--- src/rtl/tt_um_serial_addsub.sv ---
// Bit-serial adder/subtractor: operands are loaded a byte at a time, processed one bit per
// enabled cycle LSB first, and the result is read back a byte at a time.
module tt_um_serial_addsub #(
    parameter int WIDTH = 16
) (
    input  logic       clk,
    input  logic       rst_n,
    input  logic       ena,
    input  logic [7:0] ui_in,
    input  logic [7:0] uio_in,
    output logic [7:0] uo_out,
    output logic [7:0] uio_out,
    output logic [7:0] uio_oe
);
    localparam int NB = WIDTH / 8;
    localparam int PW = (NB > 1) ? $clog2(NB) : 1;
    localparam int CW = $clog2(WIDTH);

    localparam logic [1:0] IDLE = 2'd0;
    localparam logic [1:0] RUN  = 2'd1;
    localparam logic [1:0] DONE = 2'd2;

    localparam logic [1:0] OP_LOAD_A = 2'd0;
    localparam logic [1:0] OP_LOAD_B = 2'd1;
    localparam logic [1:0] OP_START  = 2'd2;
    localparam logic [1:0] OP_NEXT   = 2'd3;

    logic [1:0]       state_reg;
    logic [WIDTH-1:0] a_reg, b_reg, r_reg;
    logic             carry_reg, sub_reg, cout_reg, ovf_reg;
    logic [CW-1:0]    cnt_reg;
    logic [PW-1:0]    ptr_reg;

    logic             cmd, last_bit;
    logic             b_bit, s_bit, c_next;
    logic [WIDTH+7:0] a_cat, b_cat;
    logic             unused_bits;

    assign cmd         = ena & uio_in[3];
    assign last_bit    = (cnt_reg == CW'(WIDTH - 1));
    assign unused_bits = ^uio_in[7:4];

    // Concatenate-then-drop keeps the byte shift legal even when WIDTH is a single byte.
    assign a_cat = {ui_in, a_reg};
    assign b_cat = {ui_in, b_reg};

    assign b_bit  = b_reg[0] ^ sub_reg;
    assign s_bit  = a_reg[0] ^ b_bit ^ carry_reg;
    assign c_next = (a_reg[0] & b_bit) | (a_reg[0] & carry_reg) | (b_bit & carry_reg);

    always_ff @(posedge clk or negedge rst_n) begin
        if (!rst_n) begin
            state_reg <= IDLE;
            a_reg     <= '0;
            b_reg     <= '0;
            r_reg     <= '0;
            carry_reg <= 1'b0;
            sub_reg   <= 1'b0;
            cout_reg  <= 1'b0;
            ovf_reg   <= 1'b0;
            cnt_reg   <= '0;
            ptr_reg   <= '0;
        end else if (ena) begin
            case (state_reg)
                IDLE, DONE: begin
                    if (cmd) begin
                        case (uio_in[1:0])
                            OP_LOAD_A: begin
                                a_reg     <= a_cat[WIDTH+7:8];
                                state_reg <= IDLE;
                            end
                            OP_LOAD_B: begin
                                b_reg     <= b_cat[WIDTH+7:8];
                                state_reg <= IDLE;
                            end
                            OP_START: begin
                                sub_reg   <= uio_in[2];
                                carry_reg <= uio_in[2];
                                cnt_reg   <= '0;
                                ptr_reg   <= '0;
                                cout_reg  <= 1'b0;
                                ovf_reg   <= 1'b0;
                                state_reg <= RUN;
                            end
                            default: begin
                                if (state_reg == DONE)
                                    ptr_reg <= (ptr_reg == PW'(NB - 1)) ? '0 : ptr_reg + PW'(1);
                            end
                        endcase
                    end
                end
                RUN: begin
                    a_reg     <= a_reg >> 1;
                    b_reg     <= b_reg >> 1;
                    r_reg     <= {s_bit, r_reg[WIDTH-1:1]};
                    carry_reg <= c_next;
                    cnt_reg   <= cnt_reg + CW'(1);
                    if (last_bit) begin
                        // On the MSB step the operand bits are the sign bits.
                        cout_reg  <= c_next;
                        ovf_reg   <= (a_reg[0] == b_bit) && (s_bit != a_reg[0]);
                        state_reg <= DONE;
                    end
                end
                default: state_reg <= IDLE;
            endcase
        end
    end

    logic [7:0] r_bytes [NB];
    generate
        for (genvar gi = 0; gi < NB; gi++) begin : g_bytes
            assign r_bytes[gi] = r_reg[8*gi +: 8];
        end
    endgenerate

    assign uo_out  = (state_reg == DONE) ? r_bytes[ptr_reg] : 8'h00;
    assign uio_out = {ovf_reg, cout_reg, state_reg == DONE, state_reg == RUN, 4'b0000};
    assign uio_oe  = 8'hF0;
endmodule
--- config.mk ---
export PLATFORM = ihp-sg13g2
export DESIGN_NAME = tt_um_serial_addsub
export DESIGN_NICKNAME = d
export VERILOG_FILES = /design/src/rtl/tt_um_serial_addsub.sv
export SDC_FILE = /design/constraint.sdc
export NUM_CORES = 1
export LEC_CHECK = 0
export BUFFER_PORTS_ARGS = -buffer_cell sg13g2_buf_2
export CORE_MARGIN = 24
export CORE_UTILIZATION = 60
export DETAILED_ROUTE_END_ITERATION = 6
export GPL_TIMING_DRIVEN = 0
export PLACE_DENSITY = 0.82
export SYNTH_ARGS = -nofsm -noshare
export SYNTH_HDL_FRONTEND = slang
export SYNTH_SLANG_ARGS = --single-unit
--- constraint.sdc ---
create_clock -name clk -period 1.5 [get_ports clk]
set_input_delay 0.075 -clock clk [delete_from_list [all_inputs] [get_ports clk]]
set_output_delay 0.075 -clock clk [all_outputs]
set_load 0.005 [all_outputs]
--- ihp-sg13g2_excerpts/config.mk ---
# From ihp-sg13g2/config.mk (excerpt)
# The design's config.mk overrides what is set with ?=.
export DONT_USE_CELLS += \
sg13g2_lgcp_1 \
sg13g2_sighold \
sg13g2_slgcp_1 \
sg13g2_dfrbp_2
export IO_PLACER_V ?= Metal2
export IO_PLACER_H ?= Metal3
export CORE_MARGIN ?= 17.5
export PLACE_DENSITY ?= 0.65
export MIN_ROUTING_LAYER    ?= Metal2
export MAX_ROUTING_LAYER    ?= Metal5
--- ihp-sg13g2_excerpts/tech.lef ---
# From ihp-sg13g2/lef/sg13g2_tech.lef (excerpt)
LAYER Metal1
  TYPE ROUTING ;
  DIRECTION HORIZONTAL ;
  PITCH 0.42 ;
  WIDTH 0.16 ;
END Metal1
LAYER Metal2
  TYPE ROUTING ;
  DIRECTION VERTICAL ;
  PITCH 0.48 ;
  WIDTH 0.20 ;
END Metal2
LAYER Metal3
  TYPE ROUTING ;
  DIRECTION HORIZONTAL ;
  PITCH 0.42 ;
  WIDTH 0.20 ;
END Metal3
LAYER Metal4
  TYPE ROUTING ;
  DIRECTION VERTICAL ;
  PITCH 0.48 ;
  WIDTH 0.20 ;
END Metal4
LAYER Metal5
  TYPE ROUTING ;
  DIRECTION HORIZONTAL ;
  PITCH 0.42 ;
  WIDTH 0.20 ;
END Metal5
# From ihp-sg13g2/lef/sg13g2_stdcell.lef (excerpt)
SITE CoreSite
  CLASS CORE ;
  SIZE 0.48 BY 3.78 ;
END CoreSite
--- ihp-sg13g2_excerpts/setRC.tcl ---
# From ihp-sg13g2/setRC.tcl (excerpt)
# Resistance in kohm and capacitance in pF, per um of wire. Final timing uses extracted values instead.
set_layer_rc -layer Metal2 -resistance 2.53519E-03 -capacitance 1.69121E-04
set_layer_rc -layer Metal3 -resistance 1.54329E-03 -capacitance 1.82832E-04
set_layer_rc -layer Metal4 -resistance 6.31424E-04 -capacitance 1.66454E-04
set_layer_rc -layer Metal5 -resistance 6.84051E-04 -capacitance 8.57431E-05
set_wire_rc -signal -resistance 2.07259E-03 -capacitance 1.73072E-04
set_wire_rc -clock -resistance 2.48603E-03 -capacitance 1.44812E-04
--- ihp-sg13g2_excerpts/cells.lib ---
/* Parts of the Liberty data used for synthesis and timing (excerpt, values as in the source).
   Cells: for some kinds of gate, the type with the most total area after synthesis (run 1). It also
   covers part of the worst setup path after synthesis (run 1). Delay tables are given for some arcs
   of that path, cut to the rows and columns near its slews and loads. Of an arc's conditions, only
   those that set its delay on the path are kept. Further tables are examples, with their first few
   index points only. Everything else is left out. */
/* ihp-sg13g2/lib/sg13g2_stdcell_typ_1p20V_25C.lib */
library (sg13g2_stdcell_typ_1p20V_25C) {
  delay_model : table_lookup;
  capacitive_load_unit (1,pf);
  leakage_power_unit : "1pW";
  time_unit : "1ns";
  voltage_unit : "1V";
  nom_temperature : 25;
  nom_voltage : 1.2;
  operating_conditions (sg13g2_stdcell_typ_1p20V_25C) {
    process : 1;
    temperature : 25;
    voltage : 1.2;
  }
  lu_table_template (TIMING_DELAY_7x7ds1) {
    variable_1 : input_net_transition;
    variable_2 : total_output_net_capacitance;
  }
  power_lut_template (passive_POWER_7x1ds1) {
    variable_1 : input_transition_time;
  }
  cell (sg13g2_a21oi_1) {
    area : 9.072;
    cell_leakage_power : 114.477;
    pin (Y) {
      direction : "output";
      function : "!((A1*A2)+B1)";
      max_capacitance : 0.3;
    }
    pin (A1) {
      direction : "input";
      capacitance : 0.00301392;
    }
    pin (A2) {
      direction : "input";
      capacitance : 0.00304949;
    }
    pin (B1) {
      direction : "input";
      capacitance : 0.00287829;
    }
  }
  cell (sg13g2_buf_2) {
    area : 9.072;
    pin (X) {
      direction : "output";
      function : "A";
      max_capacitance : 0.6;
      timing () {
        related_pin : "A";
        timing_sense : positive_unate;
        timing_type : combinational;
        cell_rise (TIMING_DELAY_7x7ds1) {
          index_1 ("0.0186, 0.0966");
          index_2 ("0.001, 0.0468, 0.078");
          values ( \
            "0.0560683, 0.126202, 0.169967", \
            "0.0935084, 0.164723, 0.20844" \
          );
        }
      }
    }
    pin (A) {
      direction : "input";
      capacitance : 0.00261926;
    }
  }
  cell (sg13g2_buf_8) {
    area : 23.5872;
    cell_leakage_power : 692.69;
    pin (X) {
      direction : "output";
      function : "A";
      max_capacitance : 2.4;
      timing () {
        related_pin : "A";
        timing_sense : positive_unate;
        timing_type : combinational;
        cell_rise (TIMING_DELAY_7x7ds1) {
          index_1 ("0.0186, 0.0966");
          index_2 ("0.001, 0.1872");
          values ( \
            "0.0558704, 0.128711", \
            "0.0936785, 0.167695" \
          );
        }
      }
    }
    pin (A) {
      direction : "input";
      capacitance : 0.00856578;
    }
  }
  cell (sg13g2_dfrbpq_1) {
    area : 48.9888;
    cell_leakage_power : 510.516;
    pin (Q) {
      direction : "output";
      function : "IQ";
      max_capacitance : 0.3;
      timing () {
        related_pin : "CLK";
        timing_sense : non_unate;
        timing_type : rising_edge;
        cell_rise (TIMING_DELAY_7x7ds1) {
          index_1 ("0.0186, 0.0966");
          index_2 ("0.001, 0.0234, 0.039");
          values ( \
            "0.156312, 0.221556, 0.264872", \
            "0.193883, 0.259702, 0.303134" \
          );
        }
      }
    }
    pin (CLK) {
      direction : "input";
      capacitance : 0.00276968;
      internal_power () {
        rise_power (passive_POWER_7x1ds1) {
          index_1 ("0.0186, 0.0966");
          values ( \
            "0.0110468, 0.0106605" \
          );
        }
      }
    }
    pin (D) {
      direction : "input";
      capacitance : 0.00141962;
    }
    pin (RESET_B) {
      direction : "input";
      capacitance : 0.00508666;
    }
    ff (IQ,IQN) {
      clear : "RESET_B'";
      clocked_on : "CLK";
      next_state : "D";
    }
  }
  cell (sg13g2_inv_2) {
    area : 7.2576;
    pin (Y) {
      direction : "output";
      function : "!(A)";
      max_capacitance : 0.6;
      timing () {
        related_pin : "A";
        timing_sense : negative_unate;
        timing_type : combinational;
        cell_fall (TIMING_DELAY_7x7ds1) {
          index_1 ("0.0186, 0.0966");
          index_2 ("0.001, 0.0468");
          values ( \
            "0.0173028, 0.0716669", \
            "0.0342181, 0.117249" \
          );
        }
      }
    }
    pin (A) {
      direction : "input";
      capacitance : 0.00567488;
    }
  }
  cell (sg13g2_mux2_1) {
    area : 18.144;
    cell_leakage_power : 246.339;
    pin (X) {
      direction : "output";
      function : "(!S*A0)+(S*A1)";
      max_capacitance : 0.3;
      timing () {
        related_pin : "S";
        timing_sense : negative_unate;
        timing_type : combinational;
        when : "(A0 * !A1)";
        cell_fall (TIMING_DELAY_7x7ds1) {
          index_1 ("0.0186, 0.0966");
          index_2 ("0.001, 0.0234");
          values ( \
            "0.138607, 0.204684", \
            "0.171992, 0.237997" \
          );
        }
      }
    }
    pin (A0) {
      direction : "input";
      capacitance : 0.00278055;
    }
    pin (A1) {
      direction : "input";
      capacitance : 0.00288461;
    }
    pin (S) {
      direction : "input";
      capacitance : 0.00505031;
    }
  }
  cell (sg13g2_nand2_1) {
    area : 7.2576;
    cell_leakage_power : 81.2456;
    pin (Y) {
      direction : "output";
      function : "!(A*B)";
      max_capacitance : 0.3;
    }
    pin (A) {
      direction : "input";
      capacitance : 0.00288593;
    }
    pin (B) {
      direction : "input";
      capacitance : 0.00297812;
    }
  }
  cell (sg13g2_nand2b_2) {
    area : 14.5152;
    pin (Y) {
      direction : "output";
      function : "!(!A_N*B)";
      max_capacitance : 0.6;
      timing () {
        related_pin : "A_N";
        timing_sense : positive_unate;
        timing_type : combinational;
        cell_rise (TIMING_DELAY_7x7ds1) {
          index_1 ("0.0186, 0.0966");
          index_2 ("0.001, 0.0468");
          values ( \
            "0.0679004, 0.13623", \
            "0.107314, 0.176272" \
          );
        }
      }
    }
    pin (A_N) {
      direction : "input";
      capacitance : 0.00219968;
    }
    pin (B) {
      direction : "input";
      capacitance : 0.00561566;
    }
  }
  cell (sg13g2_o21ai_1) {
    area : 9.072;
    pin (Y) {
      direction : "output";
      function : "!((A1+A2)*B1)";
      max_capacitance : 0.3;
      timing () {
        related_pin : "A1";
        timing_sense : negative_unate;
        timing_type : combinational;
        cell_rise (TIMING_DELAY_7x7ds1) {
          index_1 ("0.0186, 0.0966");
          index_2 ("0.001, 0.0234");
          values ( \
            "0.0668415, 0.223627", \
            "0.0953483, 0.256032" \
          );
        }
      }
    }
    pin (A1) {
      direction : "input";
      capacitance : 0.00337155;
    }
    pin (A2) {
      direction : "input";
      capacitance : 0.0033406;
    }
    pin (B1) {
      direction : "input";
      capacitance : 0.00320963;
    }
  }
}
# Cells and area after synthesis (run 1), for the excerpt's cell types
[synth_cells_by_type] cell_type="dfrbpq_1" n=59 total_area_um2=2890.3
[synth_cells_by_type] cell_type="mux2_1" n=80 total_area_um2=1451.5
[synth_cells_by_type] cell_type="buf_8" n=6 total_area_um2=141.5
[synth_cells_by_type] cell_type="nand2_1" n=18 total_area_um2=130.6
[synth_cells_by_type] cell_type="a21oi_1" n=13 total_area_um2=117.9
[synth_cells_by_type] cell_type="o21ai_1" n=12 total_area_um2=108.9
[synth_cells_by_type] cell_type="nand2b_2" n=3 total_area_um2=43.5
[synth_cells_by_type] cell_type="buf_2" n=4 total_area_um2=36.3
[synth_cells_by_type] cell_type="inv_2" n=1 total_area_um2=7.3
[synth_cells_by_type] cell_type="other types (18)" n=66 total_area_um2=575.1
[synth_cells_by_type] cell_type="total" n=262 total_area_um2=5503.0

# Worst setup path after synthesis (run 1), arc by arc
# No wires, ideal clock.
[synth_launch] path_kind="register to register" launch_clk_at_ns=0.0000
[synth_arcs] cell_type="dfrbpq_1" arc="CLK->Q" edges="rise->rise" input_slew_ns=0.0000 output_load_pF=0.0148 arc_delay_ns=0.1873 t_out_ns=0.1873
[synth_arcs] cell_type="nand2b_2" arc="A_N->Y" edges="rise->rise" input_slew_ns=0.0699 output_load_pF=0.0202 arc_delay_ns=0.1226 t_out_ns=0.3100
[synth_arcs] cell_type="inv_2" arc="A->Y" edges="rise->fall" input_slew_ns=0.0594 output_load_pF=0.0210 arc_delay_ns=0.0564 t_out_ns=0.3664
[synth_arcs] cell_type="o21ai_1" arc="A1->Y" edges="fall->rise" input_slew_ns=0.0442 output_load_pF=0.0027 arc_delay_ns=0.0879 t_out_ns=0.4543
[synth_arcs] cell_type="buf_2" arc="A->X" edges="rise->rise" input_slew_ns=0.0653 output_load_pF=0.0393 arc_delay_ns=0.1376 t_out_ns=0.5919
[synth_arcs] cell_type="buf_8" arc="A->X" edges="rise->rise" input_slew_ns=0.0900 output_load_pF=0.0510 arc_delay_ns=0.1103 t_out_ns=0.7022
[synth_arcs] cell_type="mux2_1" arc="S->X" edges="rise->fall" input_slew_ns=0.0413 output_load_pF=0.0014 arc_delay_ns=0.1496 t_out_ns=0.8518
[synth_capture] arrival_ns=0.8518 required_time_ns=1.3782 path_slack_ns=0.5264

==> impl_metrics.json, run 1 <==
{
  "p_leak_nw": 186,
  "power_mw": 5.76,
  "finalNetCount": 361,
  "synth_top_cell_by_area": "dfrbpq_1",
  "yosysMostFrequentCell": "mux2_1",
  "ys.flop_type": "dfrbpq_1",
  "route.layer.metal2.wl_mm": 4.97,
  "antenna_cells": 0,
  "power_density_nw_per_um2": 893,
  "wirelength_mm": 9.08,
  "clk_pin_slew_worst_paths_ns": 0.03,
  "violations": "max-fanout violations",
  "die_area_um2": 20700,
  "layout_setup_ws_ns": 0.0957,
  "clockBufferDepth": 2,
  "maxCapViolations": 0,
  "crit_slowest_cell": "dfrbpq_1",
  "fin_hold_ws_ns": 0.0391,
  "wl_per_cell_um": 26.3,
  "dr.pass1.iters": 4,
  "die_h_um": 144,
  "status": "complete, but fails checks",
  "drv_fanout": 1,
  "hpwl_mm": 6.77,
  "arrival_ns": 1.62,
  "start_kind": "flop",
  "regArea_um2": 2890,
  "synthCells": 262,
  "track_usage_pct": 6.39,
  "fill_cells": 372,
  "max_slew_margin_pct": 88.3,
  "ys_seq_elements": 59,
  "max_freq_mhz": 712,
  "yosysSeqAreaShare_pct": 52.5,
  "period_minus_slack_ns": 1.40,
  "vias": 2103,
  "clock-sinks": 59,
  "drcViolationCount": 0,
  "layout-drive-gt1-share_pct": 18.0,
  "drv_slew": 0,
  "ant_nets": 0,
  "cts-root-buf": "buf_4",
  "route.metal4.wl_um": 172,
  "tritoncts": "done",
  "dp.cells": 320,
  "final_hold_viol_count": 0,
  "rsz0062_at_grt": "false",
  "grt_pass1_wl_mm": 14.2,
  "worstPathCellList": "nand2b_2 -> inv_2 -> o21ai_1 -> buf_2 -> buf_8 -> buf_1 -> mux2_1",
  "via_per_inst": 6.10,
  "rows": 24,
  "grt_pass1_vias": 2227,
  "core_um2": 8670,
  "synth_common_cells": "mux2_1, dfrbpq_1, nand2_1, buf_1, a21oi_1",
  "synth.top_cell.area_share_pct": 52.5,
  "final_cell_count_no_fill": 345,
  "numCtsBuffers": 17,
  "skew_ns": 0.00195,
  "io_pins": 43,
  "critPathMaxStageDelay_ns": 0.23,
  "setup_viol": 0,
  "tap_cells": 0,
  "synth.top_cells.by_area": "dfrbpq_1, mux2_1, buf_8, nand2_1, buf_1",
  "worst_slew_pin_slew_ns": 0.293,
  "vdd_drop_max_mv": 4.86,
  "min_path_type": "in -> reg",
  "grt_start_max_net_pins": 17,
  "first_iter_violations": 88,
  "metal3_length_mm": 3.94,
  "antenna_found_initial": 0,
  "die_w_um": 144,
  "critPathKind": "reg -> reg",
  "area_growth_pct": 17.3,
  "dp_slack_ns": -0.124,
  "clk_latency_ns": 0.33,
  "yosysWarnings": 1,
  "initial_core_util_pct": 63.5,
  "crit_fanout": 8,
  "final_util_pct": 74.5,
  "fin_crit_sh_pct": 93.6,
  "end_kind": "flop",
  "syn-mean-instance-area_um2": 21.0,
  "io_buffers": 26,
  "h-tree-depth": 4,
  "netlist_area_um2": 5500,
  "multiInputGateArea_um2": 2250,
  "grt-ovfl-total": 0,
  "cp.required_ns": 1.71,
  "synthDistinctLibCells": 27,
  "gp_congestion": 0.479
}
power by group:
part,switching (mW),internal (mW),total [mW]
combinational,0.441,0.748,1.19
sequential,0.301,3.01,3.31
clock,0.446,0.812,1.26
total,1.19,4.57,5.76
cell type report:
| type | count | area share, % |
|---|---|---|
| Sequential cell | 59 | 44.8 |
| Multi-Input combinational cell | 165 | 34.8 |
| Inverter | 9 | 0.787 |
| Buffer | 27 | 4.67 |
| Tie cell | 12 | 1.35 |
| Clock inverter | 5 | 0.422 |
| Clock buffer | 17 | 6.07 |
| Timing Repair Buffer | 51 | 7.11 |
cells in the final DEF, fill, tap and decap left out, drive strengths merged, types with 2 or more instances in the layout:
cell         instances
nand4                3
buf                 92
nand2               18
nand2b              11
a21o                 2
nor2                 2
mux2                80
inv                 14
tielo                8
and2                 5
nand3                5
nor3                 6
dfrbpq              59
a21oi               13
xor2                 2
o21ai               12
dlygate4sd3          3
tiehi                4
worst max-delay path, delay by kind of cell (launching register included):
kind | cells | cell delay, ns
buffers and inverters | 4 | 0.58
and+or+nand+nor | 1 | 0.16
DFF | 1 | 0.23
muxes | 1 | 0.21
AOI/OAI and AO/OA | 1 | 0.12
routing by layer:
| layer | track usage, % | vias to the layer above | share of wire (%) |
|---|---|---|---|
| Metal1 | - | 1104 | - |
| Metal2 | 16.3 | 970 | 55 |
| Metal3 | 9.95 | 29 | 43 |
| Metal4 | 0 | 0 | 1.9 |
| Metal5 | 0 | - | 0 |
kinds of logic after synthesis:
| kind of cell | Yosys count | share of synthesized area, % |
|---|---|---|
| buffers and inverters | 36 | 6.40 |
| xor gates and xnor gates | 3 | 0.791 |
| and+or+nand+nor | 53 | 8.61 |
| AOI/OAI and AO/OA | 29 | 5.04 |
| muxes | 80 | 26.4 |
| other | 2 | 0.264 |
| DFF | 59 | 52.5 |
metrics by stage:
step | area [µm²] | setup TNS (ns)
finish | 6450 | 0
global route | 6450 | 0
CTS | 6450 | 0
detailed placement | 5970 | -2.33
global placement | 5810 | 0
floorplan | 5580 | 0
worst paths after layout:
path / startpoint / slack, ns / end / cells past startpoint
worst max-delay path: state_reg[1]$_DFFE_PN0P_ / 0.1 / b_reg[14]$_DFFE_PN0P_ / 7
worst min-delay path: ui_in[4] / 0.04 / b_reg[12]$_DFFE_PN0P_ / 3
worst max register to register: state_reg[1]$_DFFE_PN0P_ / 0.1 / b_reg[14]$_DFFE_PN0P_ / 7
worst min register to register: cnt_reg[3]$_DFFE_PN0P_ / 0.29 / cnt_reg[3]$_DFFE_PN0P_ / 2
max in group asynchronous: rst_n / 0.90 / b_reg[15]$_DFFE_PN0P_ / 4
min in group asynchronous: rst_n / 0.05 / b_reg[9]$_DFFE_PN0P_ / 2
timing repair:
| action | in CTS | in global routing |
|---|---|---|
| pin swaps | 0 | 0 |
| setup buffers | 0 | 0 |
| hold buffers | 3 | 0 |
| gates resized for setup | 4 | 2 |
| hold endpoints to repair | 2 | 0 |
| endpoints found under the setup margin | 23 | 9 |
Power figures use the tool's default switching activity.
==> inputs of run 2 (changes only) <==
Settings changed: CORE_UTILIZATION 60 to 40, CTS_BUF_LIST set to sg13g2_buf_16, PLACE_DENSITY 0.82 to 0.57.
==> impl_metrics.json, run 2 (synthesized netlist as in run 1, its figures left out) <==
{
  "start_kind": "flop",
  "io_pins": 43,
  "drv_fanout": 1,
  "final_common_cell": "mux2_1",
  "rr_startpoint": "state_reg[1]$_DFFE_PN0P_",
  "cts_hold_buf": 0,
  "cp.required_ns": 1.59,
  "wl_per_cell_um": 26.6,
  "clk_pin_slew_worst_paths_ns": 0.02,
  "violations": "max-fanout violations",
  "min_path_type": "in -> reg",
  "layout-drive-gt1-share_pct": 17.8,
  "area_growth_pct": 23.4,
  "worstPathCellList": "nand2b_2 -> inv_2 -> o21ai_1 -> buf_2 -> buf_8 -> buf_1 -> mux2_1",
  "hpwl_mm": 7.04,
  "setup_viol": 0,
  "regArea_um2": 2890,
  "grt_start_max_net_pins": 17,
  "core_um2": 13300,
  "dp.cells": 321,
  "ant_nets": 0,
  "grt-ovfl-total": 0,
  "period_minus_slack_ns": 1.39,
  "fill_cells": 730,
  "critPathKind": "reg -> reg",
  "fin_crit_sh_pct": 92.7,
  "final_hold_viol_count": 0,
  "power_mw": 6.68,
  "fin_hold_ws_ns": 0.0751,
  "seqPwrFrac_pct": 49.4,
  "skew_ns": 0.00828,
  "final_cell_count_no_fill": 343,
  "initial_core_util_pct": 41.4,
  "gp_congestion": 0.484,
  "rows": 30,
  "die_w_um": 165,
  "first_iter_violations": 84,
  "maxCapViolations": 0,
  "h-tree-depth": 4,
  "via_per_inst": 5.83,
  "reg2reg_slack_ns": 0.11,
  "clockBufferDepth": 2,
  "wirelength_mm": 9.14,
  "track_usage_pct": 4.89,
  "dr.pass1.iters": 4,
  "crit_fanout": 8,
  "finalNetCount": 359,
  "vias": 1998,
  "combPwrFrac_pct": 17.3,
  "most-common-layout-cells": "mux2_1, dfrbpq_1, buf_1",
  "cts-root-buf": "buf_16",
  "grt_pass1_wl_mm": 14.5,
  "tritoncts": "done",
  "p_leak_nw": 460,
  "tap_cells": 0,
  "drv_slew": 0,
  "max_freq_mhz": 719,
  "critPathMaxStageDelay_ns": 0.22,
  "cp_num_buf_inv": 4,
  "drcViolationCount": 0,
  "vdd_drop_max_mv": 7.99,
  "p_switching_mw": 1.29,
  "power.internal_mw": 5.39,
  "hold_depth": 3,
  "antenna_found_initial": 0,
  "hold_end": "ptr_reg$_DFFE_PN0P_",
  "rr_worst_depth": 7,
  "die_h_um": 165,
  "multiInputGateArea_um2": 2250,
  "clk_latency_ns": 0.21,
  "arrival_ns": 1.48,
  "rsz0062_at_grt": "false",
  "worst_slew_pin_slew_ns": 0.298,
  "status": "complete, but fails checks",
  "io_buffers": 26,
  "power_density_nw_per_um2": 984,
  "grt_pass1_vias": 2217,
  "die_area_um2": 27300,
  "critical_path.top_delay_family": "buffers and inverters",
  "worstReg2RegEnd": "a_reg[15]$_DFFE_PN0P_",
  "end_kind": "flop",
  "swShare_pct": 19.3,
  "numCtsBuffers": 17,
  "max_slew_margin_pct": 88.1,
  "hold_start": "uio_in[0]",
  "crit_slowest_cell": "dfrbpq_1",
  "antenna_cells": 0,
  "clock-sinks": 59,
  "clockPowerShare_pct": 33.3
}
[run 2: cell types whose count changed in the layout (fill, tap and decap cells not counted), sizes merged]
cell         previous run  this run
buf                    92        93
dlygate4sd3             3         0
[run 2: cell type report]
cell class                      count  share of cell area [%]
Clock inverter                      5                   0.401
Clock buffer                       17                    11.4
Sequential cell                    59                    42.6
Timing Repair Buffer               49                    6.12
Buffer                             27                    4.44
Tie cell                           12                    1.28
Multi-Input combinational cell    165                    33.1
Inverter                            9                   0.748
[run 2: metal layers]
metal,global-route usage (%),vias up,wire length [µm]
Metal1,-,1100,-
Metal2,11.9,878,4730
Metal3,8.09,20,4300
Metal4,0,0,103
Metal5,0,-,0
[run 2: repair_timing]
action | in CTS | in global routing
resized for setup | 4 | 1
setup buffers | 0 | 0
endpoints found under the setup margin | 23 | 20
[run 2: worst max-delay path by stage]
stage,start,endpoint,cells after the start
final,state_reg[1]$_DFFE_PN0P_,a_reg[15]$_DFFE_PN0P_,7
after detailed placement,state_reg[1]$_DFFE_PN0P_,ovf_reg$_DFFE_PN0P_,9
after global placement,state_reg[1]$_DFFE_PN0P_,a_reg[15]$_DFFE_PN0P_,6
after CTS,state_reg[1]$_DFFE_PN0P_,ovf_reg$_DFFE_PN0P_,9
after global routing,state_reg[1]$_DFFE_PN0P_,a_reg[7]$_DFFE_PN0P_,7
after floorplan,state_reg[1]$_DFFE_PN0P_,a_reg[10]$_DFFE_PN0P_,6
[run 2: power by group through the flow]
stage	Sequential [mW]	Combinational (mW)	Clock (mW)
floorplan	3.23	0.931	0
global placement	3.32	1.10	0
detailed placement	3.33	1.15	0
CTS	3.31	1.16	2.25
global route	3.38	1.28	2.31
finish	3.30	1.15	2.23
[run 2: worst reg2reg max path: cells and delay by family, from the launching register on]
kind                   cells  stage delay (ns)
buffers and inverters      4             0.58
DFF                        1             0.22
muxes                      1             0.21
and+or+nand+nor            1             0.16
AOI/OAI and AO/OA          1             0.11
[run 2: per-stage QoR]
| step | TNS (ns) | util [%] | worst slack, ns | cell area (µm²) |
|---|---|---|---|---|
| final | 0 | 51.1 | 0.110 | 6790 |
| after CTS | 0 | 51.1 | 0.0510 | 6780 |
| after detailed placement | -2.81 | 45.0 | -0.152 | 5980 |
| after global routing | 0 | 51.1 | 0.0161 | 6790 |
| after floorplan | 0 | - | 0.526 | 5580 |
| after global placement | 0 | 43.8 | 0.360 | 5810 |
==> inputs of run 3 (changes only) <==
Settings changed: CELL_PAD_IN_SITES_DETAIL_PLACEMENT set to 0, CELL_PAD_IN_SITES_GLOBAL_PLACEMENT set to 1, PLACE_DENSITY 0.57 to 0.67.
==> impl_metrics.json, run 3 (synthesized netlist as in run 1, its figures left out) <==
{
  "ant_nets": 0,
  "gp_congestion": 0.484,
  "tritoncts": "done",
  "dp_slack_ns": -0.149,
  "drv_slew": 0,
  "p_leak_nw": 462,
  "worstPathCellList": "nand2b_2 -> inv_2 -> o21ai_1 -> buf_2 -> buf_8 -> buf_1 -> mux2_1",
  "first_iter_violations": 75,
  "grt_pass1_wl_mm": 14.6,
  "critical_path.top_delay_family": "buffers and inverters",
  "vdd_drop_max_mv": 9.48,
  "via_per_inst": 5.80,
  "grt-ovfl-total": 0,
  "fin_hold_ws_ns": 0.0729,
  "hold_start": "uio_in[0]",
  "tap_cells": 0,
  "worstReg2RegEnd": "a_reg[9]$_DFFE_PN0P_",
  "track_usage_pct": 4.88,
  "placed_area_um2": 5970,
  "clk_pin_slew_worst_paths_ns": 0.02,
  "power_density_nw_per_um2": 987,
  "skew_ns": 0.00988,
  "arrival_ns": 1.46,
  "design_area_um2": 6780,
  "worst_slew_pin_slew_ns": 0.289,
  "numCtsBuffers": 17,
  "die_h_um": 165,
  "core_um2": 13300,
  "rows": 30,
  "clock-sinks": 59,
  "antenna_cells": 0,
  "initial_core_util_pct": 41.4,
  "tns_ns": 0,
  "final_common_cell": "mux2_1",
  "rr_startpoint": "state_reg[1]$_DFFE_PN0P_",
  "finalNetCount": 358,
  "wirelength_mm": 9.07,
  "most-common-layout-cells": "mux2_1, dfrbpq_1, buf_1",
  "final_util_pct": 51.1,
  "io_buffers": 26,
  "io_pins": 43,
  "crit_slowest_cell": "dfrbpq_1",
  "grt_pass1_vias": 2229,
  "grt_start_max_net_pins": 17,
  "critPathKind": "reg -> reg",
  "layout-drive-gt1-share_pct": 17.8,
  "h-tree-depth": 4,
  "violations": "max-fanout violations",
  "min_path_type": "in -> reg",
  "cts-root-buf": "buf_16",
  "final_hold_viol_count": 0,
  "max_freq_mhz": 730,
  "cp_num_buf_inv": 4,
  "setup_viol": 0,
  "die_area_um2": 27300,
  "reg2reg_slack_ns": 0.13,
  "hold_end": "ptr_reg$_DFFE_PN0P_",
  "cts_hold_buf": 0,
  "area_growth_pct": 23.2,
  "wl_per_cell_um": 26.5,
  "antenna_found_initial": 0,
  "fin_crit_sh_pct": 91.3,
  "max_slew_margin_pct": 88.5,
  "dr.pass1.iters": 4,
  "critPathMaxStageDelay_ns": 0.21,
  "status": "complete, but fails checks",
  "die_w_um": 165,
  "layout_setup_ws_ns": 0.130,
  "hpwl_mm": 6.90,
  "vias": 1985,
  "start_kind": "flop",
  "clk_latency_ns": 0.21,
  "drv_fanout": 1,
  "clockBufferDepth": 2,
  "period_minus_slack_ns": 1.37,
  "maxCapViolations": 0,
  "rr_worst_depth": 7,
  "end_kind": "flop",
  "cp.required_ns": 1.59,
  "drcViolationCount": 0,
  "hold_depth": 3,
  "crit_fanout": 8,
  "rsz0062_at_grt": "false"
}
run 3: cell types whose count changed in the layout (fill, tap and decap cells not counted), sizes merged:
cell,previous run,this run
buf,93,92
run 3: how the worst max path moves through the flow:
stage | startpoint | slack (ns) | end | cells after the start
floorplan | state_reg[1]$_DFFE_PN0P_ | 0.53 | a_reg[10]$_DFFE_PN0P_ | 6
global placement | state_reg[1]$_DFFE_PN0P_ | 0.36 | a_reg[6]$_DFFE_PN0P_ | 6
detailed placement | state_reg[1]$_DFFE_PN0P_ | -0.15 | ovf_reg$_DFFE_PN0P_ | 9
CTS | state_reg[1]$_DFFE_PN0P_ | 0.06 | a_reg[9]$_DFFE_PN0P_ | 8
global route | state_reg[1]$_DFFE_PN0P_ | 0.02 | ovf_reg$_DFFE_PN0P_ | 9
finish | state_reg[1]$_DFFE_PN0P_ | 0.13 | a_reg[9]$_DFFE_PN0P_ | 7
run 3: report_power, final:
group / switching, mW / total [mW] / internal [mW]
Sequential: 0.293 / 3.31 / 3.02
Clock: 0.591 / 2.23 / 1.64
Combinational: 0.420 / 1.15 / 0.733
run 3: worst min-delay path: stages:
cell	delay [ns]
buf_2	0.08
nand3b_1	0.05
o21ai_1	0.05
run 3: through the flow:
step / instances / total power, mW
2_1_floorplan: 272 / 4.16
3_3_place_gp: 298 / 4.42
3_5_place_dp: 320 / 4.48
4_1_cts: 342 / 6.74
5_1_grt: 342 / 6.98
6_report: 342 / 6.70
run 3: area by class of cell:
class	count	area, µm²
buffer	27	301
clock inverter	5	27.2
fill	722	6500
multi-input combinational	165	2250
inverter	9	50.8
timing repair buffer	48	408
tie	12	87.1
clock buffer	17	771
sequential	59	2890
run 3: routing by layer:
metal   track usage, %  wire, µm
Metal2            11.6      4800
Metal3            8.25      4220
Metal4               0        45
Metal5               0         0
run 3: timing repair:
item	in CTS	in global routing
cloned	0	0
setup buffers	0	0
resized for setup	4	1
endpoints found under the setup margin	23	20
